This run uses the IHP SG13G2 PDK with a modified .lib file. The gates' delay, capacitance and power values were changed, so the results differ from those of the original IHP SG13G2. The other PDK files (.lef, .gds, wire RC) are unchanged.

--- config.mk ---
export PLATFORM = ihp-sg13g2
export DESIGN_NAME = hazard_sequencer_flat
export DESIGN_NICKNAME = d
export VERILOG_FILES = /design/src/rtl/hazard_sequencer_if.sv /design/src/rtl/hazard_sequencer.sv /design/src/flat_wrapper.sv
export SDC_FILE = /design/constraint.sdc
export NUM_CORES = 1
export LEC_CHECK = 0
export BUFFER_PORTS_ARGS = -buffer_cell sg13g2_buf_2
export CORE_ASPECT_RATIO = 1.1
export CORE_MARGIN = 25
export CORE_UTILIZATION = 55
export DETAILED_ROUTE_END_ITERATION = 12
export LIB_FILES = /design/modified/sg13g2_stdcell_typ_1p20V_25C.lib
export PLACE_DENSITY = 0.8
export SETUP_SLACK_MARGIN = 0.05
export SYNTH_ARGS = -nofsm -noshare
export SYNTH_HDL_FRONTEND = slang
export SYNTH_SLANG_ARGS = --single-unit
--- constraint.sdc ---
create_clock -name clk -period 1.11 [get_ports clk]
set_input_delay 0.0555 -clock clk [delete_from_list [all_inputs] [get_ports clk]]
set_output_delay 0.0555 -clock clk [all_outputs]
set_load 0.005 [all_outputs]
--- src/rtl/hazard_sequencer_if.sv ---
// Decode-side handshake bundle between the MIPS8 pipeline front end and the
// hazard sequencer: decode fields and memory/jump status in, pipeline
// enables, flushes and debug counters out.
interface hazard_sequencer_if #(
    parameter int REG_W = 3,
    parameter int CNT_W = 16
) ();
    logic             id_valid;
    logic [4:0]       id_opcode;
    logic [REG_W-1:0] id_rd;
    logic [REG_W-1:0] id_rs;
    logic [REG_W-1:0] id_rt;
    logic             ex_jump_taken;
    logic             mem_busy;

    logic             pc_en;
    logic             if_id_en;
    logic             if_id_flush;
    logic             id_ex_flush;
    logic [CNT_W-1:0] stall_cycles;
    logic [CNT_W-1:0] flush_events;

    // Pipeline side: drives decode state, observes control
    modport master (
        output id_valid, id_opcode, id_rd, id_rs, id_rt, ex_jump_taken, mem_busy,
        input  pc_en, if_id_en, if_id_flush, id_ex_flush, stall_cycles, flush_events
    );

    // Sequencer side
    modport slave (
        input  id_valid, id_opcode, id_rd, id_rs, id_rt, ex_jump_taken, mem_busy,
        output pc_en, if_id_en, if_id_flush, id_ex_flush, stall_cycles, flush_events
    );
endinterface

--- src/rtl/hazard_sequencer.sv ---
// Hazard and flow controller for the MIPS8 five-stage core. Keeps a private
// copy of EX/MEM occupancy and derives PC / IF/ID / ID/EX enables and flushes
// for load-use stalls, flags stalls, taken-jump flushes and memory freezes.
module hazard_sequencer #(
    parameter int REG_W = 3,
    parameter int CNT_W = 16
) (
    input  logic               clk,
    input  logic               rst,
    hazard_sequencer_if.slave  bus
);
    localparam logic [4:0] OP_NOP  = 5'd0;
    localparam logic [4:0] OP_ADD  = 5'd1;
    localparam logic [4:0] OP_SUB  = 5'd2;
    localparam logic [4:0] OP_OR   = 5'd3;
    localparam logic [4:0] OP_AND  = 5'd4;
    localparam logic [4:0] OP_XOR  = 5'd5;
    localparam logic [4:0] OP_MOV  = 5'd6;
    localparam logic [4:0] OP_LW   = 5'd7;
    localparam logic [4:0] OP_SW   = 5'd8;
    localparam logic [4:0] OP_LI   = 5'd9;
    localparam logic [4:0] OP_ADDI = 5'd10;
    localparam logic [4:0] OP_SUBI = 5'd11;
    localparam logic [4:0] OP_CMP  = 5'd12;
    localparam logic [4:0] OP_JZ   = 5'd13;
    localparam logic [4:0] OP_JNZ  = 5'd14;
    localparam logic [4:0] OP_JG   = 5'd15;
    localparam logic [4:0] OP_JL   = 5'd16;
    localparam logic [4:0] OP_JUMP = 5'd17;

    // Counter increment that sticks at all-ones instead of wrapping
    function automatic logic [CNT_W-1:0] sat_inc(input logic [CNT_W-1:0] v);
        return (&v) ? v : v + 1'b1;
    endfunction

    // Decode-stage classification
    logic id_writes_reg, id_writes_flags, id_reads_rs, id_reads_rt;
    logic id_is_load, id_is_jump, id_is_cond_jump;

    // EX and MEM slot state
    logic             ex_valid, mem_valid;
    logic [REG_W-1:0] ex_dest, mem_dest;
    logic             ex_is_load, ex_writes_reg, ex_writes_flags, ex_is_jump;
    logic             mem_is_load, mem_writes_reg, mem_writes_flags, mem_is_jump;

    logic [CNT_W-1:0] stall_cnt, flush_cnt;

    logic load_use, flags_haz, hazard, take_flush, freeze, advance;

    // MEM slot contents are tracked for completeness but only forwarding
    // (outside this block) consumes them.
    logic unused_mem;
    assign unused_mem = ^{mem_valid, mem_dest, mem_is_load, mem_writes_reg,
                          mem_writes_flags, mem_is_jump};

    // Opcode class decode; undefined opcodes fall through as NOP
    always_comb begin
        id_writes_reg   = 1'b0;
        id_writes_flags = 1'b0;
        id_reads_rs     = 1'b0;
        id_reads_rt     = 1'b0;
        id_is_load      = 1'b0;
        id_is_jump      = 1'b0;
        id_is_cond_jump = 1'b0;
        case (bus.id_opcode)
            OP_ADD, OP_SUB, OP_OR, OP_AND, OP_XOR, OP_CMP: begin
                id_writes_reg   = 1'b1;
                id_writes_flags = 1'b1;
                id_reads_rs     = 1'b1;
                id_reads_rt     = 1'b1;
            end
            OP_MOV: begin
                id_writes_reg = 1'b1;
                id_reads_rs   = 1'b1;
            end
            OP_LW: begin
                id_writes_reg = 1'b1;
                id_reads_rs   = 1'b1;
                id_is_load    = 1'b1;
            end
            OP_SW: begin
                id_reads_rs = 1'b1;
                id_reads_rt = 1'b1;
            end
            OP_LI: id_writes_reg = 1'b1;
            OP_ADDI, OP_SUBI: begin
                id_writes_reg   = 1'b1;
                id_writes_flags = 1'b1;
                id_reads_rs     = 1'b1;
            end
            OP_JZ, OP_JNZ, OP_JG, OP_JL: begin
                id_is_jump      = 1'b1;
                id_is_cond_jump = 1'b1;
            end
            OP_JUMP: id_is_jump = 1'b1;
            OP_NOP:  ;
            default: ;
        endcase
    end

    // Hazard detection; only a load in EX cannot be forwarded in time
    always_comb begin
        load_use   = ex_valid & ex_is_load &
                     ((id_reads_rs & (bus.id_rs == ex_dest)) |
                      (id_reads_rt & (bus.id_rt == ex_dest)));
        flags_haz  = id_is_cond_jump & ex_valid & ex_writes_flags;
        hazard     = bus.id_valid & (load_use | flags_haz);
        take_flush = ex_valid & ex_is_jump & bus.ex_jump_taken;
        freeze     = bus.mem_busy;
        advance    = ~take_flush & ~hazard;
    end

    // Pipeline control outputs, priority freeze > flush > stall > advance
    always_comb begin
        bus.pc_en       = 1'b1;
        bus.if_id_en    = 1'b1;
        bus.if_id_flush = 1'b0;
        bus.id_ex_flush = 1'b0;
        if (rst) begin
            bus.pc_en       = 1'b0;
            bus.if_id_en    = 1'b0;
            bus.if_id_flush = 1'b1;
            bus.id_ex_flush = 1'b1;
        end else if (freeze) begin
            bus.pc_en    = 1'b0;
            bus.if_id_en = 1'b0;
        end else if (take_flush) begin
            bus.if_id_flush = 1'b1;
            bus.id_ex_flush = 1'b1;
        end else if (hazard) begin
            bus.pc_en       = 1'b0;
            bus.if_id_en    = 1'b0;
            bus.id_ex_flush = 1'b1;
        end
    end

    // Slot occupancy and event counters; everything holds during a freeze
    always_ff @(posedge clk or posedge rst) begin
        if (rst) begin
            ex_valid  <= 1'b0;
            mem_valid <= 1'b0;
            stall_cnt <= '0;
            flush_cnt <= '0;
        end else if (!freeze) begin
            mem_valid <= ex_valid;
            ex_valid  <= advance ? bus.id_valid : 1'b0;
            if (take_flush)
                flush_cnt <= sat_inc(flush_cnt);
            else if (hazard)
                stall_cnt <= sat_inc(stall_cnt);
        end
    end

    // Slot payload; meaningless while the matching valid bit is low
    always_ff @(posedge clk) begin
        if (!freeze) begin
            mem_dest         <= ex_dest;
            mem_is_load      <= ex_is_load;
            mem_writes_reg   <= ex_writes_reg;
            mem_writes_flags <= ex_writes_flags;
            mem_is_jump      <= ex_is_jump;
            if (advance) begin
                ex_dest         <= bus.id_rd;
                ex_is_load      <= id_is_load;
                ex_writes_reg   <= id_writes_reg;
                ex_writes_flags <= id_writes_flags;
                ex_is_jump      <= id_is_jump;
            end
        end
    end

    assign bus.stall_cycles = stall_cnt;
    assign bus.flush_events = flush_cnt;
endmodule

--- src/flat_wrapper.sv ---
// flat-port wrapper written by rule: the top's interface ports become plain ports
module hazard_sequencer_flat 
#(
    parameter int REG_W = 3,
    parameter int CNT_W = 16
)
  (clk, rst, bus_id_valid, bus_id_opcode, bus_id_rd, bus_id_rs, bus_id_rt, bus_ex_jump_taken, bus_mem_busy, bus_pc_en, bus_if_id_en, bus_if_id_flush, bus_id_ex_flush, bus_stall_cycles, bus_flush_events);
  hazard_sequencer_if #(.REG_W(REG_W), .CNT_W(CNT_W)) bus_i ();
  input  logic clk;
  input  logic rst;
  input wire logic [$bits(bus_i.id_valid)-1:0] bus_id_valid;
  input wire logic [$bits(bus_i.id_opcode)-1:0] bus_id_opcode;
  input wire logic [$bits(bus_i.id_rd)-1:0] bus_id_rd;
  input wire logic [$bits(bus_i.id_rs)-1:0] bus_id_rs;
  input wire logic [$bits(bus_i.id_rt)-1:0] bus_id_rt;
  input wire logic [$bits(bus_i.ex_jump_taken)-1:0] bus_ex_jump_taken;
  input wire logic [$bits(bus_i.mem_busy)-1:0] bus_mem_busy;
  output wire logic [$bits(bus_i.pc_en)-1:0] bus_pc_en;
  output wire logic [$bits(bus_i.if_id_en)-1:0] bus_if_id_en;
  output wire logic [$bits(bus_i.if_id_flush)-1:0] bus_if_id_flush;
  output wire logic [$bits(bus_i.id_ex_flush)-1:0] bus_id_ex_flush;
  output wire logic [$bits(bus_i.stall_cycles)-1:0] bus_stall_cycles;
  output wire logic [$bits(bus_i.flush_events)-1:0] bus_flush_events;
  assign bus_i.id_valid = bus_id_valid;
  assign bus_i.id_opcode = bus_id_opcode;
  assign bus_i.id_rd = bus_id_rd;
  assign bus_i.id_rs = bus_id_rs;
  assign bus_i.id_rt = bus_id_rt;
  assign bus_i.ex_jump_taken = bus_ex_jump_taken;
  assign bus_i.mem_busy = bus_mem_busy;
  assign bus_pc_en = bus_i.pc_en;
  assign bus_if_id_en = bus_i.if_id_en;
  assign bus_if_id_flush = bus_i.if_id_flush;
  assign bus_id_ex_flush = bus_i.id_ex_flush;
  assign bus_stall_cycles = bus_i.stall_cycles;
  assign bus_flush_events = bus_i.flush_events;
  hazard_sequencer #(.REG_W(REG_W), .CNT_W(CNT_W)) u_core (.clk(clk), .rst(rst), .bus(bus_i));
endmodule
--- ihp-sg13g2_excerpts/config.mk ---
# Excerpt of ihp-sg13g2/config.mk
# The design's config.mk overrides what is set with ?=.
export DONT_USE_CELLS += \
sg13g2_lgcp_1 \
sg13g2_sighold \
sg13g2_slgcp_1 \
sg13g2_dfrbp_2
export IO_PLACER_V ?= Metal2
export IO_PLACER_H ?= Metal3
export CORE_MARGIN ?= 17.5
export PLACE_DENSITY ?= 0.65
export MIN_ROUTING_LAYER    ?= Metal2
export MAX_ROUTING_LAYER    ?= Metal5
--- ihp-sg13g2_excerpts/tech.lef ---
# Excerpt of ihp-sg13g2/lef/sg13g2_tech.lef
LAYER Metal1
  TYPE ROUTING ;
  DIRECTION HORIZONTAL ;
  PITCH 0.42 ;
  WIDTH 0.16 ;
END Metal1
LAYER Metal2
  TYPE ROUTING ;
  DIRECTION VERTICAL ;
  PITCH 0.48 ;
  WIDTH 0.20 ;
END Metal2
LAYER Metal3
  TYPE ROUTING ;
  DIRECTION HORIZONTAL ;
  PITCH 0.42 ;
  WIDTH 0.20 ;
END Metal3
LAYER Metal4
  TYPE ROUTING ;
  DIRECTION VERTICAL ;
  PITCH 0.48 ;
  WIDTH 0.20 ;
END Metal4
LAYER Metal5
  TYPE ROUTING ;
  DIRECTION HORIZONTAL ;
  PITCH 0.42 ;
  WIDTH 0.20 ;
END Metal5
# Excerpt of ihp-sg13g2/lef/sg13g2_stdcell.lef
SITE CoreSite
  CLASS CORE ;
  SIZE 0.48 BY 3.78 ;
END CoreSite
--- ihp-sg13g2_excerpts/setRC.tcl ---
# Excerpt of ihp-sg13g2/setRC.tcl
# Resistance in kohm and capacitance in pF, per um of wire. Final timing uses extracted values instead.
set_layer_rc -layer Metal2 -resistance 2.53519E-03 -capacitance 1.69121E-04
set_layer_rc -layer Metal3 -resistance 1.54329E-03 -capacitance 1.82832E-04
set_layer_rc -layer Metal4 -resistance 6.31424E-04 -capacitance 1.66454E-04
set_layer_rc -layer Metal5 -resistance 6.84051E-04 -capacitance 8.57431E-05
set_wire_rc -signal -resistance 2.07259E-03 -capacitance 1.73072E-04
set_wire_rc -clock -resistance 2.48603E-03 -capacitance 1.44812E-04
--- ihp-sg13g2_excerpts/modified/cells.lib ---
/* modified .lib (not the original values) */
/* An excerpt, not the whole library; the values are the modified ones that the flow read. Cells:
   for some kinds of gate, the type with the most total area after synthesis of run 1. Some cells of
   the worst setup path after layout of run 1 are included. Delay tables are given for some arcs of
   that path, cut to the rows and columns near its slews and loads. Of an arc's conditions, only
   those that set its delay on the path are kept. Further tables are examples, with their first few
   index points only. Everything else is left out. */
/* /design/modified/sg13g2_stdcell_typ_1p20V_25C.lib (modified) */
library (sg13g2_stdcell_typ_1p20V_25C) {
  delay_model : table_lookup;
  capacitive_load_unit (1,pf);
  leakage_power_unit : "1pW";
  time_unit : "1ns";
  voltage_unit : "1V";
  input_threshold_pct_fall : 50;
  input_threshold_pct_rise : 50;
  nom_voltage : 1.2;
  output_threshold_pct_fall : 50;
  output_threshold_pct_rise : 50;
  slew_lower_threshold_pct_fall : 20;
  slew_lower_threshold_pct_rise : 20;
  slew_upper_threshold_pct_fall : 80;
  slew_upper_threshold_pct_rise : 80;
  power_lut_template (POWER_7x7ds1) {
    variable_1 : input_transition_time;
    variable_2 : total_output_net_capacitance;
  }
  lu_table_template (TIMING_DELAY_7x7ds1) {
    variable_1 : input_net_transition;
    variable_2 : total_output_net_capacitance;
  }
  power_lut_template (passive_POWER_7x1ds1) {
    variable_1 : input_transition_time;
  }
  cell (sg13g2_a21o_1) {
    area : 12.7008;
    pin (X) {
      direction : "output";
      function : "((A1*A2)+B1)";
      max_capacitance : 0.3;
      timing () {
        related_pin : "A2";
        timing_sense : positive_unate;
        timing_type : combinational;
        when : "!B1";
        cell_rise (TIMING_DELAY_7x7ds1) {
          index_1 ("0.0966, 0.174, 0.3294");
          index_2 ("0.001, 0.0234");
          values ( \
            "0.13206, 0.211593", \
            "0.159232, 0.23999", \
            "0.200222, 0.283188" \
          );
        }
      }
    }
    pin (A1) {
      direction : "input";
      capacitance : 0.00312522;
      rise_capacitance : 0.00311648;
      fall_capacitance : 0.00313397;
    }
    pin (A2) {
      direction : "input";
      capacitance : 0.00322844;
      rise_capacitance : 0.0032791;
      fall_capacitance : 0.00317777;
    }
    pin (B1) {
      direction : "input";
      capacitance : 0.00302637;
      rise_capacitance : 0.00310035;
      fall_capacitance : 0.00295241;
    }
  }
  cell (sg13g2_a21oi_1) {
    area : 9.072;
    cell_leakage_power : 153.399;
    pin (Y) {
      direction : "output";
      function : "!((A1*A2)+B1)";
      max_capacitance : 0.3;
    }
    pin (A1) {
      direction : "input";
      capacitance : 0.00346601;
      rise_capacitance : 0.00343381;
      fall_capacitance : 0.00349821;
    }
    pin (A2) {
      direction : "input";
      capacitance : 0.00350691;
      rise_capacitance : 0.00356019;
      fall_capacitance : 0.00345363;
    }
    pin (B1) {
      direction : "input";
      capacitance : 0.00331003;
      rise_capacitance : 0.00339112;
      fall_capacitance : 0.00322896;
    }
  }
  cell (sg13g2_and4_1) {
    area : 14.5152;
    cell_leakage_power : 165.581;
    pin (X) {
      direction : "output";
      function : "(A*B*C*D)";
      max_capacitance : 0.3;
      timing () {
        related_pin : "A";
        timing_sense : positive_unate;
        timing_type : combinational;
        cell_rise (TIMING_DELAY_7x7ds1) {
          index_1 ("0.0186, 0.0966, 0.174");
          index_2 ("0.001, 0.0234, 0.039");
          values ( \
            "0.0933021, 0.161253, 0.198619", \
            "0.117965, 0.186479, 0.223778", \
            "0.138108, 0.207374, 0.244922" \
          );
        }
      }
    }
    pin (A) {
      direction : "input";
      capacitance : 0.00244086;
      rise_capacitance : 0.00242709;
      fall_capacitance : 0.00245463;
    }
    pin (B) {
      direction : "input";
      capacitance : 0.00257066;
      rise_capacitance : 0.00260617;
      fall_capacitance : 0.00253515;
    }
    pin (C) {
      direction : "input";
      capacitance : 0.00256593;
      rise_capacitance : 0.00261102;
      fall_capacitance : 0.00252083;
    }
    pin (D) {
      direction : "input";
      capacitance : 0.00257412;
      rise_capacitance : 0.00262894;
      fall_capacitance : 0.0025193;
    }
  }
  cell (sg13g2_buf_1) {
    area : 7.2576;
    pin (X) {
      direction : "output";
      function : "A";
      max_capacitance : 0.3;
      timing () {
        related_pin : "A";
        timing_sense : positive_unate;
        timing_type : combinational;
        cell_rise (TIMING_DELAY_7x7ds1) {
          index_1 ("0.0186, 0.0966, 0.174");
          index_2 ("0.001, 0.0234");
          values ( \
            "0.0497009, 0.115315", \
            "0.0829743, 0.149228", \
            "0.103788, 0.170779" \
          );
        }
      }
    }
    pin (A) {
      direction : "input";
      capacitance : 0.00194652;
      rise_capacitance : 0.00197175;
      fall_capacitance : 0.00192128;
    }
  }
  cell (sg13g2_buf_16) {
    area : 45.36;
    cell_leakage_power : 1136.02;
    pin (X) {
      direction : "output";
      function : "A";
      max_capacitance : 4.8;
    }
    pin (A) {
      direction : "input";
      capacitance : 0.0146629;
      rise_capacitance : 0.0149088;
      fall_capacitance : 0.014417;
    }
  }
  cell (sg13g2_dfrbpq_1) {
    area : 48.9888;
    cell_leakage_power : 617.724;
    pin (Q) {
      direction : "output";
      function : "IQ";
      max_capacitance : 0.3;
    }
    pin (CLK) {
      direction : "input";
      capacitance : 0.00252041;
      rise_capacitance : 0.00270211;
      fall_capacitance : 0.00230842;
      internal_power () {
        rise_power (passive_POWER_7x1ds1) {
          index_1 ("0.0186, 0.0966");
          values ( \
            "0.00883744, 0.0085284" \
          );
        }
      }
    }
    pin (D) {
      direction : "input";
      capacitance : 0.00129185;
      rise_capacitance : 0.00128267;
      fall_capacitance : 0.00130105;
    }
    pin (RESET_B) {
      direction : "input";
      capacitance : 0.00462886;
      rise_capacitance : 0.0046379;
      fall_capacitance : 0.00462133;
    }
    ff (IQ,IQN) {
      clear : "RESET_B'";
      clocked_on : "CLK";
      next_state : "D";
    }
  }
  cell (sg13g2_dfrbpq_2) {
    area : 50.8032;
    pin (Q) {
      direction : "output";
      function : "IQ";
      max_capacitance : 0.6;
      timing () {
        related_pin : "CLK";
        timing_sense : non_unate;
        timing_type : rising_edge;
        cell_rise (TIMING_DELAY_7x7ds1) {
          index_1 ("0.0186, 0.0966");
          index_2 ("0.001, 0.0468, 0.078");
          values ( \
            "0.117235, 0.167471, 0.197963", \
            "0.14352, 0.193749, 0.224218" \
          );
        }
      }
    }
    pin (CLK) {
      direction : "input";
      capacitance : 0.00252894;
      rise_capacitance : 0.00271095;
      fall_capacitance : 0.0023166;
    }
    pin (D) {
      direction : "input";
      capacitance : 0.00129518;
      rise_capacitance : 0.00128613;
      fall_capacitance : 0.00130425;
    }
    pin (RESET_B) {
      direction : "input";
      capacitance : 0.00466896;
      rise_capacitance : 0.00467838;
      fall_capacitance : 0.0046611;
    }
    ff (IQ,IQN) {
      clear : "RESET_B'";
      clocked_on : "CLK";
      next_state : "D";
    }
  }
  cell (sg13g2_inv_1) {
    area : 5.4432;
    cell_leakage_power : 86.9444;
    pin (Y) {
      direction : "output";
      function : "!(A)";
      max_capacitance : 0.3;
      timing () {
        related_pin : "A";
        timing_sense : negative_unate;
        timing_type : combinational;
        cell_rise (TIMING_DELAY_7x7ds1) {
          index_1 ("0.0186, 0.0966, 0.174");
          index_2 ("0.001, 0.0234");
          values ( \
            "0.0150122, 0.0619747", \
            "0.0290784, 0.0929867", \
            "0.0361053, 0.117552" \
          );
        }
      }
    }
    pin (A) {
      direction : "input";
      capacitance : 0.00223661;
      rise_capacitance : 0.00227698;
      fall_capacitance : 0.00219625;
    }
  }
  cell (sg13g2_mux2_1) {
    area : 18.144;
    cell_leakage_power : 243.876;
    pin (X) {
      direction : "output";
      function : "(!S*A0)+(S*A1)";
      max_capacitance : 0.3;
      timing () {
        related_pin : "A0";
        timing_sense : positive_unate;
        timing_type : combinational;
        cell_rise (TIMING_DELAY_7x7ds1) {
          index_1 ("0.0186, 0.0966");
          index_2 ("0.001, 0.0234");
          values ( \
            "0.0676534, 0.128128", \
            "0.0980647, 0.158824" \
          );
        }
      }
    }
    pin (A0) {
      direction : "input";
      capacitance : 0.00233566;
      rise_capacitance : 0.00237133;
      fall_capacitance : 0.00229999;
    }
    pin (A1) {
      direction : "input";
      capacitance : 0.00242307;
      rise_capacitance : 0.0024586;
      fall_capacitance : 0.00238755;
    }
    pin (S) {
      direction : "input";
      capacitance : 0.00424226;
      rise_capacitance : 0.00428114;
      fall_capacitance : 0.00420339;
    }
  }
  cell (sg13g2_nand2_2) {
    area : 10.8864;
    pin (Y) {
      direction : "output";
      function : "!(A*B)";
      max_capacitance : 0.6;
      timing () {
        related_pin : "A";
        timing_sense : negative_unate;
        timing_type : combinational;
        cell_fall (TIMING_DELAY_7x7ds1) {
          index_1 ("0.0186, 0.0966");
          index_2 ("0.001, 0.0468");
          values ( \
            "0.0205417, 0.0950804", \
            "0.0360115, 0.125715" \
          );
        }
      }
    }
    pin (A) {
      direction : "input";
      capacitance : 0.00469696;
      rise_capacitance : 0.00477474;
      fall_capacitance : 0.00461919;
    }
    pin (B) {
      direction : "input";
      capacitance : 0.00479903;
      rise_capacitance : 0.00499994;
      fall_capacitance : 0.00459812;
    }
  }
  cell (sg13g2_nand3_1) {
    area : 9.072;
    cell_leakage_power : 92.4159;
    pin (Y) {
      direction : "output";
      function : "!(A*B*C)";
      max_capacitance : 0.3;
      internal_power () {
        related_pin : "C";
        rise_power (POWER_7x7ds1) {
          index_1 ("0.0186, 0.0966, 0.174");
          index_2 ("0.001, 0.0234");
          values ( \
            "0.00181613, 0.00182533", \
            "0.00165218, 0.00174294", \
            "0.00169843, 0.00169939" \
          );
        }
      }
    }
    pin (A) {
      direction : "input";
      capacitance : 0.00241901;
      rise_capacitance : 0.00244922;
      fall_capacitance : 0.00238879;
    }
    pin (B) {
      direction : "input";
      capacitance : 0.00252797;
      rise_capacitance : 0.00261652;
      fall_capacitance : 0.00243942;
    }
    pin (C) {
      direction : "input";
      capacitance : 0.0025025;
      rise_capacitance : 0.00260421;
      fall_capacitance : 0.0024008;
    }
  }
  cell (sg13g2_nor3_1) {
    area : 9.072;
    cell_leakage_power : 81.7723;
    pin (Y) {
      direction : "output";
      function : "!(A+B+C)";
      max_capacitance : 0.3;
      timing () {
        related_pin : "A";
        timing_sense : negative_unate;
        timing_type : combinational;
        cell_rise (TIMING_DELAY_7x7ds1) {
          index_1 ("0.0186, 0.0966, 0.174");
          index_2 ("0.001, 0.0234");
          values ( \
            "0.0867463, 0.31143", \
            "0.115644, 0.342372", \
            "0.133194, 0.366892" \
          );
        }
      }
    }
    pin (A) {
      direction : "input";
      capacitance : 0.00292065;
      rise_capacitance : 0.00288103;
      fall_capacitance : 0.00296027;
    }
    pin (B) {
      direction : "input";
      capacitance : 0.00293159;
      rise_capacitance : 0.00292227;
      fall_capacitance : 0.00294092;
    }
    pin (C) {
      direction : "input";
      capacitance : 0.0028118;
      rise_capacitance : 0.00288689;
      fall_capacitance : 0.0027367;
    }
  }
  cell (sg13g2_o21ai_1) {
    area : 9.072;
    cell_leakage_power : 184.894;
    pin (Y) {
      direction : "output";
      function : "!((A1+A2)*B1)";
      max_capacitance : 0.3;
      timing () {
        related_pin : "B1";
        timing_sense : negative_unate;
        timing_type : combinational;
        when : "(!A1 * A2)";
        cell_rise (TIMING_DELAY_7x7ds1) {
          index_1 ("0.0186, 0.0966");
          index_2 ("0.001, 0.0234");
          values ( \
            "0.0233281, 0.0924381", \
            "0.0444929, 0.131058" \
          );
        }
      }
    }
    pin (A1) {
      direction : "input";
      capacitance : 0.00286582;
      rise_capacitance : 0.00294455;
      fall_capacitance : 0.00278708;
    }
    pin (A2) {
      direction : "input";
      capacitance : 0.00283951;
      rise_capacitance : 0.00299841;
      fall_capacitance : 0.00268061;
    }
    pin (B1) {
      direction : "input";
      capacitance : 0.00272819;
      rise_capacitance : 0.00280468;
      fall_capacitance : 0.00265169;
    }
  }
  cell (sg13g2_or2_1) {
    area : 9.072;
    cell_leakage_power : 89.6181;
    pin (X) {
      direction : "output";
      function : "(A+B)";
      max_capacitance : 0.3;
      timing () {
        related_pin : "A";
        timing_sense : positive_unate;
        timing_type : combinational;
        cell_rise (TIMING_DELAY_7x7ds1) {
          index_1 ("0.0186, 0.0966, 0.174");
          index_2 ("0.001, 0.0234");
          values ( \
            "0.0400204, 0.0868621", \
            "0.0664066, 0.11362", \
            "0.0834229, 0.131253" \
          );
        }
      }
    }
    pin (A) {
      direction : "input";
      capacitance : 0.00259219;
      rise_capacitance : 0.00258227;
      fall_capacitance : 0.0026021;
    }
    pin (B) {
      direction : "input";
      capacitance : 0.00241198;
      rise_capacitance : 0.00246641;
      fall_capacitance : 0.00235753;
    }
  }
  cell (sg13g2_tiehi) {
    area : 7.2576;
    cell_leakage_power : 77.8086;
    pin (L_HI) {
      direction : "output";
      function : "1";
    }
  }
  cell (sg13g2_xnor2_1) {
    area : 14.5152;
    cell_leakage_power : 241.511;
    pin (Y) {
      direction : "output";
      function : "!(A^B)";
      max_capacitance : 0.3;
      timing () {
        related_pin : "A";
        timing_sense : positive_unate;
        timing_type : combinational;
        when : "B";
        cell_rise (TIMING_DELAY_7x7ds1) {
          index_1 ("0.0186, 0.0966");
          index_2 ("0.001, 0.0234");
          values ( \
            "0.073654, 0.142312", \
            "0.104949, 0.174602" \
          );
        }
      }
      internal_power () {
        related_pin : "B";
        rise_power (POWER_7x7ds1) {
          index_1 ("0.0186, 0.0966");
          index_2 ("0.001, 0.0234");
          values ( \
            "0.00851149, 0.00847611", \
            "0.00815069, 0.00831938" \
          );
        }
      }
    }
    pin (A) {
      direction : "input";
      capacitance : 0.00567801;
      rise_capacitance : 0.00571153;
      fall_capacitance : 0.00564449;
    }
    pin (B) {
      direction : "input";
      capacitance : 0.00513919;
      rise_capacitance : 0.00516071;
      fall_capacitance : 0.00511768;
    }
  }
}
(results with the modified .lib)
; ---- After elaboration in Yosys (flattened, before gate mapping)
; Index checks and enable logic that the tools add are counted.
[totals]
register_bits = 39
latchBits = 0
ramBits = 0
rom_bits = 0
out_inout_bits = 36
n_memories = 0
[classes]
n_addsub = 2
multipliers = 0
n_div = 0
n_lt_le_gt_ge = 0
eq_ne = 18
shifts = 0
n_mux = 18
bitwise = 17
n_reduce_logical = 10
[ops]
columns = operator, n
row1 = equality test 5 x 4 -> 1 bit (second input constant), 7
row2 = adder 16 x 1 -> 16 bit (second input constant), 2
row3 = AND reduction 16 bit, 2
row4 = equality test 5 x 3 -> 1 bit (second input constant), 4
row5 = 2-to-1 mux 1 bit, 18
row6 = OR reduction 11 bit, 1
row7 = bitwise AND 1 bit, 10
row8 = equality test 5 x 2 -> 1 bit (second input constant), 2
row9 = equality test 5 bit (second input constant), 2
row10 = OR reduction 8 bit, 1
row11 = OR reduction 7 bit, 1
row12 = equality test 3 bit, 2
row13 = equality test 5 x 1 -> 1 bit (second input constant), 1
row14 = NOT 1 bit, 5
row15 = OR reduction 5 bit, 1
row16 = AND reduction 4 bit, 1
row17 = OR reduction 4 bit, 1
row18 = AND reduction 3 bit, 1
row19 = bitwise OR 1 bit, 2
row20 = AND reduction 2 bit, 1

; ---- Depth between registers and ports, before layout
; Gate-level depths: netlist of run 1.
[logic_depth]
ltp_word = 12
depth_mapped = 9

; ---- Worst setup path after synthesis of run 1
; Ideal clock, no wire load.
[synth_timing]
path_kind = register -> register
start = reg u_core.ex_dest[1]
end = reg u_core.stall_cnt[11], in the netlist u_core.bus.stall_cycles[11]
t_arrival_ps = 899
required_ps = 1024
slack_ps = 125
stages_incl_launch_ff = 8
path_buffers = 1
synth_period_minus_slack_ps = 985
cell_sequence = dfrbpq_1 -> xnor2_1 -> nand3_1 -> o21ai_1 -> a21o_1 -> buf_8 -> and4_1 -> xor2_1
[synth_via]
elab_chain_cells = 7
elab_cells_between_ends = 9
cone_classes = 2 x eq/ne / 6 x bitwise / 1 x reduce/logical
[synth_rtl]
columns = element, line_no
row1 = start: declaration, hazard_sequencer.sv:42  ; logic [REG_W-1:0] ex_dest, mem_dest;
row2 = start signal: assignment, hazard_sequencer.sv:163  ; ex_dest <= bus.id_rd;
row3 = equality test 3 bit (on tied branches), "hazard_sequencer.sv:104, hazard_sequencer.sv:105"
row4 = bitwise AND 1 bit (on tied branches), "hazard_sequencer.sv:104, hazard_sequencer.sv:105"
row5 = bitwise OR 1 bit *, hazard_sequencer.sv:104  ; ((id_reads_rs & (bus.id_rs == ex_dest)) |
row6 = bitwise AND 1 bit *, hazard_sequencer.sv:103  ; load_use = ex_valid & ex_is_load &
row7 = bitwise OR 1 bit *, hazard_sequencer.sv:107  ; hazard = bus.id_valid & (load_use | flags_haz);
row8 = bitwise AND 1 bit *, hazard_sequencer.sv:107
row9 = AND reduction 4 bit (no source line) *, --
row10 = end signal: assignment, hazard_sequencer.sv:150  ; stall_cnt <= sat_inc(stall_cnt);
row11 = end: declaration, hazard_sequencer.sv:46  ; logic [CNT_W-1:0] stall_cnt, flush_cnt;
; Every way passes the cells marked *; elsewhere a longest branch is shown, timed or not.
; A chain may end at the register's enable or synchronous reset.

; ---- Final worst setup path of run 1
[layout_timing]
start = reg u_core.ex_dest[1]
end = out bus_id_ex_flush
[layout_via]
elab_chain_cells = 10
elab_cells_between_ends = 12
cone_classes = 2 x eq/ne / 4 x mux / 6 x bitwise
[layout_rtl]
columns = element, line_no
row1 = equality test 3 bit (on tied branches), "hazard_sequencer.sv:104, hazard_sequencer.sv:105"
row2 = bitwise AND 1 bit (on tied branches), "hazard_sequencer.sv:104, hazard_sequencer.sv:105"
row3 = bitwise OR 1 bit *, hazard_sequencer.sv:104
row4 = bitwise AND 1 bit *, hazard_sequencer.sv:103
row5 = bitwise OR 1 bit *, hazard_sequencer.sv:107
row6 = bitwise AND 1 bit *, hazard_sequencer.sv:107
row7 = 2-to-1 mux 1 bit *, hazard_sequencer.sv:130  ; end else if (hazard) begin
row8 = 2-to-1 mux 1 bit *, hazard_sequencer.sv:127  ; end else if (take_flush) begin
row9 = 2-to-1 mux 1 bit *, hazard_sequencer.sv:124  ; end else if (freeze) begin
row10 = 2-to-1 mux 1 bit *, hazard_sequencer.sv:119  ; if (rst) begin
row11 = end: declaration, flat_wrapper.sv:21  ; output wire logic [$bits(bus_i.id_ex_flush)-1:0] bus_id_ex_flush;
; Marks and branches as above.

; ---- Use of the excerpt's cells after synthesis of run 1
[synth_cells_by_type]
columns = cell_type, n, area_um2
row1 = dfrbpq_1, 39, 1910.6
row2 = nand3_1, 29, 263.1
row3 = xnor2_1, 15, 217.7
row4 = and4_1, 8, 116.1
row5 = nor3_1, 11, 99.8
row6 = o21ai_1, 11, 99.8
row7 = a21oi_1, 9, 81.6
row8 = inv_1, 11, 59.9
row9 = mux2_1, 3, 54.4
row10 = buf_16, 1, 45.4
row11 = or2_1, 3, 27.2
row12 = a21o_1, 2, 25.4
row13 = buf_1, 2, 14.5
row14 = nand2_2, 1, 10.9
row15 = tiehi, 1, 7.3
row16 = other types (18), 92, 981.4
row17 = all cells, 238, 4015.1

; ---- Worst setup path after layout of run 1, arc by arc
; Loads are pin plus wire capacitance. Wire resistance can move a delay away from a plain table lookup.
[layout_path_start]
path_kind = register -> output
launch_clk_at_ns = 0.2154
[layout_path_arcs]
columns = cell_type, arc, edge_in_out, input_wire_delay_ns, in_slew_ns, fanout, output_load_pF, arc_delay_ns, t_out_ns
row1 = dfrbpq_2, CLK->Q, rise->rise, 0.0000, 0.0432, 2, 0.0101, 0.1355, 0.3508
row2 = buf_1, A->X, rise->rise, 0.0001, 0.0244, 2, 0.0112, 0.0821, 0.4331
row3 = xnor2_1, A->Y, rise->rise, 0.0001, 0.0540, 1, 0.0045, 0.0987, 0.5319
row4 = nand3_1, A->Y, rise->fall, 0.0000, 0.0691, 1, 0.0061, 0.0688, 0.6007
row5 = o21ai_1, B1->Y, fall->rise, 0.0001, 0.0583, 2, 0.0081, 0.0588, 0.6596
row6 = a21o_1, A2->X, rise->rise, 0.0001, 0.1016, 2, 0.0118, 0.1721, 0.8318
row7 = buf_8, A->X, rise->rise, 0.0001, 0.0718, 3, 0.0164, 0.0877, 0.9196
row8 = nand2_2, A->Y, rise->fall, 0.0003, 0.0240, 2, 0.0088, 0.0344, 0.9543
row9 = o21ai_1, A2->Y, fall->rise, 0.0001, 0.0372, 1, 0.0048, 0.0823, 1.0367
row10 = buf_2, A->X, rise->rise, 0.0000, 0.0746, 1, 0.0130, 0.1015, 1.1383
[layout_capture]
t_arrival_ns = 1.1385
required_ns = 1.0545
slack_ns = -0.0840

(results with the modified .lib)
==> impl_metrics.env, run 1 <==
export IMPL_numClockSinks=39
export IMPL_setup_worst_path_end_class="primary output"
export IMPL_ys_ff_latch=39
export IMPL_grt_max_degree=9
export IMPL_drtAntennaViolNets=0
export IMPL_mappedNetlistArea_um2=4020
export IMPL_p_clk_share_pct=22.1
export IMPL_yosysSeqAreaShare_pct=47.6
export IMPL_design_area_um2=5010
export IMPL_cts_root_buf="buf_4"
export IMPL_tritoncts="built"
export IMPL_grt_usage_pct=6.09
export IMPL_clk_pin_slew_ns=0.04
export IMPL_route_metal3_wl_um=3240
export IMPL_cap_violations=0
export IMPL_synth_area_mux_share_pct=1.36
export IMPL_n_tap_cell=0
export IMPL_num_antenna_cells=0
export IMPL_fin_nets=357
export IMPL_core_area_um2=7010
export IMPL_postSynthAreaPerCell_um2=16.9
export IMPL_p_switching_w=0.000544
export IMPL_crit_fanout=3
export IMPL_critPathLaunchType="flip-flop"
export IMPL_synth_compound_area_share_pct=7.23
export IMPL_power_frac_comb_pct=13.8
export IMPL_initial_core_util_pct=57.3
export IMPL_critPathKind="flip-flop to primary output"
export IMPL_p_leak_nw=191
export IMPL_period_share_pct=108
export IMPL_critPathArrivalTime_ns=1.14
export IMPL_violations="negative setup slack"
export IMPL_post_route_min_period_ns=1.19
export IMPL_grt_pass1_wl_um=12600
export IMPL_syn_inst=238
export IMPL_drtPass1Iterations=4
export IMPL_clock_latency_ns=0.22
export IMPL_vias=1919
export IMPL_drive_gt1_share_pct=27.0
export IMPL_viasPerCell=5.69
export IMPL_status="complete, but fails checks"
export IMPL_synth_flop_cell="dfrbpq_1"
export IMPL_portBuffers=54
export IMPL_yosys_warnings=1
export IMPL_setup_violations=5
export IMPL_drc=0
export IMPL_grt_pass1_vias=1984
export IMPL_peakVddDrop_mv=3.42
export IMPL_synthSimpleGateAreaFrac_pct=29.2
export IMPL_cts_htree_levels=3
export IMPL_finalHoldViolCount=0
export IMPL_powerDensity_nw_per_um2=530
export IMPL_worstMarginPinSlew_ns=0.279
export IMPL_clock_fmax_mhz=838
export IMPL_setup_slack_ns=-0.0840
export IMPL_hold_path_class="input pin to flip-flop"
export IMPL_wl_metal2_um=4710
export IMPL_slew_headroom_pct=88.9
export IMPL_fin_skew_ns=0.00489
export IMPL_pre_cts_slack_ns=-0.0116
export IMPL_metal4_length_um=102
export IMPL_synth_comb_area_leader="simple AND/OR/NAND/NOR gates"
export IMPL_worstPathRequired_ns=1.05
export IMPL_area_growth_pct=24.9
export IMPL_wl_per_cell_um=23.9
export IMPL_switching_share_pct=20.5
export IMPL_die_area_um2=18400
export IMPL_fill_cells=320
export IMPL_routed_wl_um=8060
export IMPL_fp_row_count=23
export IMPL_antenna_found_initial=0
export IMPL_synthXorXnorAreaFrac_pct=10.1
export IMPL_fanout_violations=0
export IMPL_die_h_um=140
export IMPL_overflow=0
export IMPL_final_cell_mix="buf_2, dfrbpq_1, nand3_1"
export IMPL_dp_hpwl_um=6280
export IMPL_clk_path_buf_depth=2
export IMPL_drtIter0Drc=146
export IMPL_synth_cell_type_count=33
export IMPL_rsz0062_at_grt="yes"
export IMPL_numCtsBuffers=9
export IMPL_layout_commonest_cell="buf_2"
export IMPL_slew_violations=0
export IMPL_setup_tns_ns=-0.253
export IMPL_io_pins=55
export IMPL_die_w_um=131
export IMPL_seq_power_share_pct=64.1
export IMPL_internal_power_w=0.00211
export IMPL_post_dp_cell_area_um2=4620
export IMPL_globalplace_congestion=0.509
metrics by stage:
step / std cells / util [%] / hold WS [ns] / power [W]
global placement: 316 / 65.9 / 0.205 / 0.00204
finish: 337 / 71.5 / 0.0438 / 0.00266
detailed placement: 316 / 65.9 / 0.207 / 0.00205
global route: 337 / 71.5 / 0.0448 / 0.00278
floorplan: 243 / - / 0.134 / 0.00189
CTS: 334 / 70.5 / 0.00158 / 0.00266
worst max-delay path: stages (launching register included):
cell and delay, ns:
dfrbpq_2 0.14, buf_1 0.08, xnor2_1 0.10, nand3_1 0.07, o21ai_1 0.06, a21o_1 0.17, buf_8 0.09, nand2_2 0.03
o21ai_1 0.08, buf_2 0.10
power groups by stage:
stage          combinational [W]  sequential (W)  clock (W)
2_1_floorplan           0.000181         0.00171          0
3_3_place_gp            0.000322         0.00172          0
3_5_place_dp            0.000328         0.00172          0
4_1_cts                 0.000354         0.00170   0.000603
5_1_grt                 0.000412         0.00171   0.000653
6_report                0.000367         0.00170   0.000587
final timing paths:
kind	startpoint	endpoint	slack, ns	cells after the start
max	u_core.ex_dest[1]	bus_id_ex_flush	-0.08	9
min in group asynchronous	rst	u_core.bus.flush_events[1]	0.10	2
min reg2reg	u_core.bus.flush_events[8]	u_core.bus.flush_events[8]	0.21	1
max in group asynchronous	rst	u_core.bus.stall_cycles[2]	0.76	3
max reg2reg	u_core.ex_dest[1]	u_core.bus.stall_cycles[12]	-0.03	10
min	bus_id_valid	u_core.ex_valid	0.04	3
routing by layer:
layer	GRT usage [%]	share of wire [%]	vias to the layer above
Metal3	8.56	40	21
Metal5	0	0.037	-
Metal1	-	-	1060
Metal2	16.8	59	836
Metal4	0	1.3	2
cell families (layout without fill, tap and decap cells):
group	count (synthesis)	count (layout)
flops	39	39
other cells	1	6
buf+inv	17	111
xor+xnor	28	28
simple gates	121	121
mux	3	3
compound gates	29	29
state kept, by name, summed over array words and instances (netlist names):
signal                   count
u_core.bus.flush_events     16
u_core.bus.stall_cycles     16
u_core.ex_dest               3
u_core.ex_is_jump            1
u_core.ex_is_load            1
u_core.ex_valid              1
u_core.ex_writes_flags       1
cells in the mapped netlist, drive strengths merged, types with 2 or more instances:
cell | instances | area [um^2]
dfrbpq | 39 | 1910
nor3 | 11 | 99.8
nand2b | 8 | 72.6
nor4 | 2 | 32.7
inv | 11 | 59.9
nand2 | 14 | 105
and4 | 8 | 116
nand3 | 29 | 263
a22oi | 5 | 54.2
buf | 6 | 112
mux2 | 3 | 54.4
xor2 | 13 | 189
xnor2 | 15 | 218
a21o | 2 | 25.4
or2 | 3 | 27.2
and3 | 8 | 102
o21ai | 11 | 99.8
nor2 | 12 | 94.3
nor2b | 6 | 54.4
nand4 | 9 | 98.0
a21oi | 10 | 96.2
and2 | 9 | 81.6
repair_timing:
| action | 4_1_cts | 5_1_grt |
|---|---|---|
| resized for setup | 18 | 7 |
| hold endpoints to repair | 2 | 1 |
| endpoints found under the setup margin | 16 | 34 |
| hold buffers | 2 | 1 |
| pin swaps | 10 | 6 |
| setup buffers | 13 | 3 |
final cells by class:
class	instances	area [um^2]	share of cell area (%)
multi-input combinational	181	1990	39.7
inverter	11	59.9	1.19
tie	6	43.5	0.869
clock buffer	10	140	2.79
timing repair buffer	90	862	17.2
sequential	39	1920	38.2
No activity file was read; power rests on OpenSTA's default activity.
==> inputs of run 2 (changes only) <==
- clock period: 1.11 -> 1.45 ns (I/O delays scaled with it)
(results with the modified .lib)
==> impl_metrics.env, run 2 (synthesis gave the netlist of run 1 again) <==
export IMPL_holdPathStages=3
export IMPL_setup_worst_path_end_class="flip-flop"
export IMPL_numCtsBuffers=9
export IMPL_fanout_violations=0
export IMPL_num_antenna_cells=0
export IMPL_placed_cells=306
export IMPL_status="finished clean"
export IMPL_worstMarginPinSlew_ns=0.330
export IMPL_fp_row_count=23
export IMPL_clk_path_buf_depth=2
export IMPL_routed_wl_um=7930
export IMPL_dp_hpwl_um=6390
export IMPL_path_cells="xnor2_1 -> nand3_1 -> o21ai_1 -> buf_1 -> a21oi_2 -> buf_1 -> nor3_1 -> xor2_1"
export IMPL_holdWs_ns=0.0110
export IMPL_io_pins=55
export IMPL_antenna_found_initial=0
export IMPL_r2r_start="u_core.ex_dest[1]"
export IMPL_hold_path_class="input pin to flip-flop"
export IMPL_slew_violations=0
export IMPL_grt_pass1_vias=1874
export IMPL_wl_metal2_um=4500
export IMPL_tritoncts="built"
export IMPL_globalplace_congestion=0.510
export IMPL_wl_per_cell_um=24.7
export IMPL_critPathArrivalTime_ns=1.38
export IMPL_pre_cts_slack_ns=0.173
export IMPL_r2r_end="u_core.bus.stall_cycles[2]"
export IMPL_clock_latency_ns=0.22
export IMPL_critPathKind="flip-flop to flip-flop"
export IMPL_powerDensity_nw_per_um2=422
export IMPL_viasPerCell=5.99
export IMPL_path_common_cell="buf_1"
export IMPL_worstPathRequired_ns=1.58
export IMPL_layout_commonest_cell="buf_2"
export IMPL_cts_root_buf="buf_4"
export IMPL_drtIter0Drc=98
export IMPL_crit_fanout=8
export IMPL_die_h_um=140
export IMPL_n_tap_cell=0
export IMPL_drtAntennaViolNets=0
export IMPL_fin_skew_ns=0.00372
export IMPL_die_area_um2=18400
export IMPL_setup_violations=0
export IMPL_metal4_length_um=207
export IMPL_drtPass1Iterations=4
export IMPL_grt_max_degree=9
export IMPL_area_growth_pct=17.9
export IMPL_clock_fmax_mhz=795
export IMPL_reg2reg_depth=8
export IMPL_post_route_min_period_ns=1.26
export IMPL_p_total_w=0.00200
export IMPL_whs_endpoint="u_core.ex_dest[1]"
export IMPL_initial_core_util_pct=57.3
export IMPL_die_w_um=131
export IMPL_rsz0062_at_grt="no"
export IMPL_fill_cells=349
export IMPL_cap_violations=0
export IMPL_slowest_stage="nor3_1"
export IMPL_fin_nets=341
export IMPL_finalHoldViolCount=0
export IMPL_max_stage_delay_ns=0.17
export IMPL_cts_htree_levels=3
export IMPL_drc=0
export IMPL_setup_slack_ns=0.193
export IMPL_worstHoldStart="bus_id_rd[1]"
export IMPL_peakVddDrop_mv=2.31
export IMPL_r2r_slack_ns=0.19
export IMPL_drive_gt1_share_pct=22.1
export IMPL_numClockSinks=39
export IMPL_portBuffers=54
export IMPL_p_leak_nw=210
export IMPL_grt_usage_pct=6.08
export IMPL_final_cell_mix="buf_2, dfrbpq_1, nand3_1"
export IMPL_setup_tns_ns=0
export IMPL_route_metal3_wl_um=3230
export IMPL_grt_pass1_wl_um=12400
export IMPL_period_share_pct=86.7
export IMPL_critPathLaunchType="flip-flop"
export IMPL_slew_headroom_pct=86.8
export IMPL_vias=1923
export IMPL_clk_pin_slew_ns=0.04
export IMPL_core_area_um2=7010
export IMPL_stdcell_count=321
export IMPL_overflow=0
==> run 2: how the worst max path moves through the flow <==
stage                            from                          end  cells after the start
floorplan            bus_id_opcode[1]  u_core.bus.stall_cycles[11]                      8
global placement     bus_id_opcode[1]   u_core.bus.stall_cycles[3]                      8
detailed placement   bus_id_opcode[1]   u_core.bus.stall_cycles[2]                      8
CTS                 u_core.ex_dest[1]              bus_id_ex_flush                      8
global route        u_core.ex_dest[1]   u_core.bus.stall_cycles[2]                      8
finish              u_core.ex_dest[1]   u_core.bus.stall_cycles[2]                      8
==> run 2: timing repair <==
action | 4_1_cts | 5_1_grt
pin swaps | 0 | 1
resized for setup | 1 | 0
hold buffers | 2 | 0
setup buffers | 0 | 4
hold endpoints to repair | 2 | 0
setup endpoints to repair | 3 | 3
==> run 2: layer usage <==
metal / global-route usage, % / up-vias / part of all wire, %
Metal5: 0 / - / 0
Metal4: 0.125 / 0 / 2.6
Metal3: 8.56 / 39 / 41
Metal2: 16.6 / 853 / 57
Metal1: - / 1031 / -
==> run 2: through the flow <==
step / cell area (um^2) / util [%]
2_1_floorplan: 4050 / -
3_3_place_gp: 4540 / 64.7
3_5_place_dp: 4540 / 64.7
4_1_cts: 4710 / 67.2
5_1_grt: 4730 / 67.5
6_report: 4730 / 67.5
==> run 2: critical path, delay by kind of cell (launching register included) <==
family,cells,cell delay (ns)
buffers and inverters,2,0.27
AND/OR/NAND/NOR,2,0.24
AO/OA/AOI/OAI,2,0.25
XOR/XNOR,2,0.24
flip-flops,1,0.16
==> run 2: where the power goes <==
part           switching (W)  total [W]  internal [W]
Clock               0.000215   0.000443      0.000228
Sequential         0.0000621    0.00131       0.00125
Combinational       0.000124   0.000246      0.000121
Total               0.000402    0.00200       0.00159
==> run 2: final cells by class <==
class                      count  area (um^2)  share of cell area [%]
inverter                      11         59.9                    1.26
sequential                    39         1910                    40.4
multi-input combinational    181         1930                    40.7
tie                            6         43.5                   0.920
timing repair buffer          74          653                    13.8
clock buffer                  10          140                    2.95
==> inputs of run 3 (changes only) <==
- ABC_AREA: default -> 1
- PLACE_DENSITY: 0.8 -> 0.79
(results with the modified .lib)
==> impl_metrics.env, run 3 <==
export IMPL_num_antenna_cells=0
export IMPL_area_growth_pct=18.7
export IMPL_setup_tns_ns=0
export IMPL_vias=2069
export IMPL_drtAntennaViolNets=0
export IMPL_antenna_found_initial=0
export IMPL_status="finished clean"
export IMPL_cts_root_buf="buf_4"
export IMPL_n_tap_cell=0
export IMPL_critPathArrivalTime_ns=1.46
export IMPL_fin_skew_ns=0.00499
export IMPL_post_dp_cell_area_um2=4910
export IMPL_slew_violations=0
export IMPL_fanout_violations=0
export IMPL_tritoncts="built"
export IMPL_ys_top_cells_by_count="nand2_1, nand2_2, nand3_1"
export IMPL_finalHoldViolCount=0
export IMPL_holdPathStages=4
export IMPL_holdWs_ns=0.0716
export IMPL_postSynthAreaPerCell_um2=14.5
export IMPL_fp_row_count=24
export IMPL_critPathLaunchType="input pin"
export IMPL_hold_path_class="input pin to flip-flop"
export IMPL_ys_ff_latch=39
export IMPL_grt_pass1_wl_um=12800
export IMPL_die_h_um=144
export IMPL_die_area_um2=19400
export IMPL_p_leak_nw=230
export IMPL_peakVddDrop_mv=2.93
export IMPL_powerDensity_nw_per_um2=351
export IMPL_worstMarginPinSlew_ns=0.235
export IMPL_critPathKind="input pin to flip-flop"
export IMPL_setup_worst_path_end_class="flip-flop"
export IMPL_drive_gt1_share_pct=32.1
export IMPL_fin_nets=412
export IMPL_design_area_um2=5200
export IMPL_overflow=0
export IMPL_synth_cell_type_count=16
export IMPL_stdcell_count=392
export IMPL_io_pins=55
export IMPL_grt_pass1_vias=2145
export IMPL_grt_max_degree=9
export IMPL_yosys_warnings=1
export IMPL_initial_core_util_pct=57.1
export IMPL_die_w_um=135
export IMPL_core_area_um2=7660
export IMPL_dp_hpwl_um=6110
export IMPL_yosysSeqAreaShare_pct=43.6
export IMPL_setup_violations=0
export IMPL_drtIter0Drc=223
export IMPL_rsz0062_at_grt="yes"
export IMPL_numClockSinks=39
export IMPL_slew_headroom_pct=90.6
export IMPL_placed_cells=371
export IMPL_synthTopCellsByArea="dfrbpq_1, nand2_2, nand2_1"
export IMPL_yosysTopAreaCellShare_pct=43.6
export IMPL_wl_per_cell_um=20.3
export IMPL_numCtsBuffers=9
export IMPL_post_synth_top_count_cell="nand2_1"
export IMPL_crit_fanout=6
export IMPL_period_share_pct=91.5
export IMPL_reg2reg_depth=17
export IMPL_clk_path_buf_depth=2
export IMPL_routed_wl_um=7970
export IMPL_route_metal3_wl_um=3180
export IMPL_r2r_slack_ns=0.18
export IMPL_syn_inst=303
export IMPL_clk_pin_slew_ns=0.04
export IMPL_viasPerCell=5.28
export IMPL_mappedNetlistArea_um2=4380
export IMPL_cts_htree_levels=3
export IMPL_worstPathRequired_ns=1.59
export IMPL_wl_metal2_um=4700
export IMPL_final_cell_mix="nand2_1, buf_2, nand2_2"
export IMPL_post_route_min_period_ns=1.33
export IMPL_globalplace_congestion=0.501
export IMPL_grt_usage_pct=5.91
export IMPL_cap_violations=0
export IMPL_synth_flop_cell="dfrbpq_1"
export IMPL_drtPass1Iterations=4
export IMPL_yosysTopAreaCell="dfrbpq_1"
export IMPL_metal4_length_um=81
export IMPL_portBuffers=54
export IMPL_drc=0
export IMPL_clock_fmax_mhz=753
export IMPL_clock_latency_ns=0.22
-- run 3: changes by cell type after synthesis, moves of 13 or more --
cell,change
inv_1,+22
nand3_1,+16
nand2_1,+46
xnor2_1,+13
nand2_2,+45
-- run 3: kinds of logic (layout without fill, tap and decap cells) --
group	Yosys count	count (layout)	synth area share (%)
AND/OR/NAND/NOR	168	168	34.9
other	1	6	0.166
buffers and inverters	52	136	8.70
AO/OA/AOI/OAI	13	13	2.69
flip-flops	39	39	43.6
XOR/XNOR	30	30	9.94
-- run 3: area by class of cell --
cell class              count  area (um^2)
flip-flops and latches     39         1910
inverters                  44          259
tie cells                   6         43.5
fillers                   384         2460
multi-input cells         211         2090
clock buffers              10          140
repair buffers             82          758
-- run 3: power by group --
| part | switching (W) | internal, W |
|---|---|---|
| Combinational | 0.0000779 | 0.0000795 |
| Clock | 0.000219 | 0.000228 |
| Sequential | 0.0000287 | 0.00119 |
| Total | 0.000326 | 0.00150 |
-- run 3: timing repair --
| action | CTS | global route |
|---|---|---|
| hold buffers | 6 | 0 |
| setup buffers | 0 | 5 |
| resized for setup | 0 | 5 |
| endpoints found under the setup margin | 0 | 19 |
| hold endpoints to repair | 5 | 0 |
-- run 3: critical path, cell delays in order --
cell           delay [ns]
dlygate4sd3_1        0.36
buf_2                0.08
inv_1                0.04
nand2_2              0.05
nand2_1              0.03
nand4_1              0.08
nand2_1              0.04
inv_1                0.02
nand2_1              0.02
nand2_1              0.03
nand2_1              0.04
inv_1                0.02
o21ai_1              0.07
inv_1                0.04
nand2_2              0.05
o21ai_1              0.05
dlygate4sd3_1        0.37
-- run 3: metal layers --
metal | part of all wire, % | GRT usage (%) | vias to the layer above
Metal5 | 0.16 | 0 | -
Metal4 | 1.0 | 0 | 4
Metal3 | 40 | 8.31 | 24
Metal2 | 59 | 16.3 | 880
Metal1 | - | - | 1161
-- run 3: final timing paths --
| check | startpoint | endpoint |
|---|---|---|
| worst min register to register | u_core.ex_is_load | u_core.ex_is_load |
| worst min-delay path | bus_id_opcode[1] | u_core.ex_is_jump |
| min in group asynchronous | rst | u_core.bus.flush_events[4] |
| max in group asynchronous | rst | u_core.bus.stall_cycles[6] |
| worst max register to register | u_core.bus.stall_cycles[0] | u_core.bus.stall_cycles[0] |
| worst max-delay path | bus_id_opcode[0] | u_core.ex_valid |
-- run 3: metrics by stage --
step                total power (W)  util (%)  worst slack [ns]
floorplan                   0.00132         -             0.386
global placement            0.00138      64.1             0.152
detailed placement          0.00138      64.1             0.132
CTS                         0.00185      67.2             0.118
global route                0.00191      67.9            0.0295
finish                      0.00183      67.9             0.123
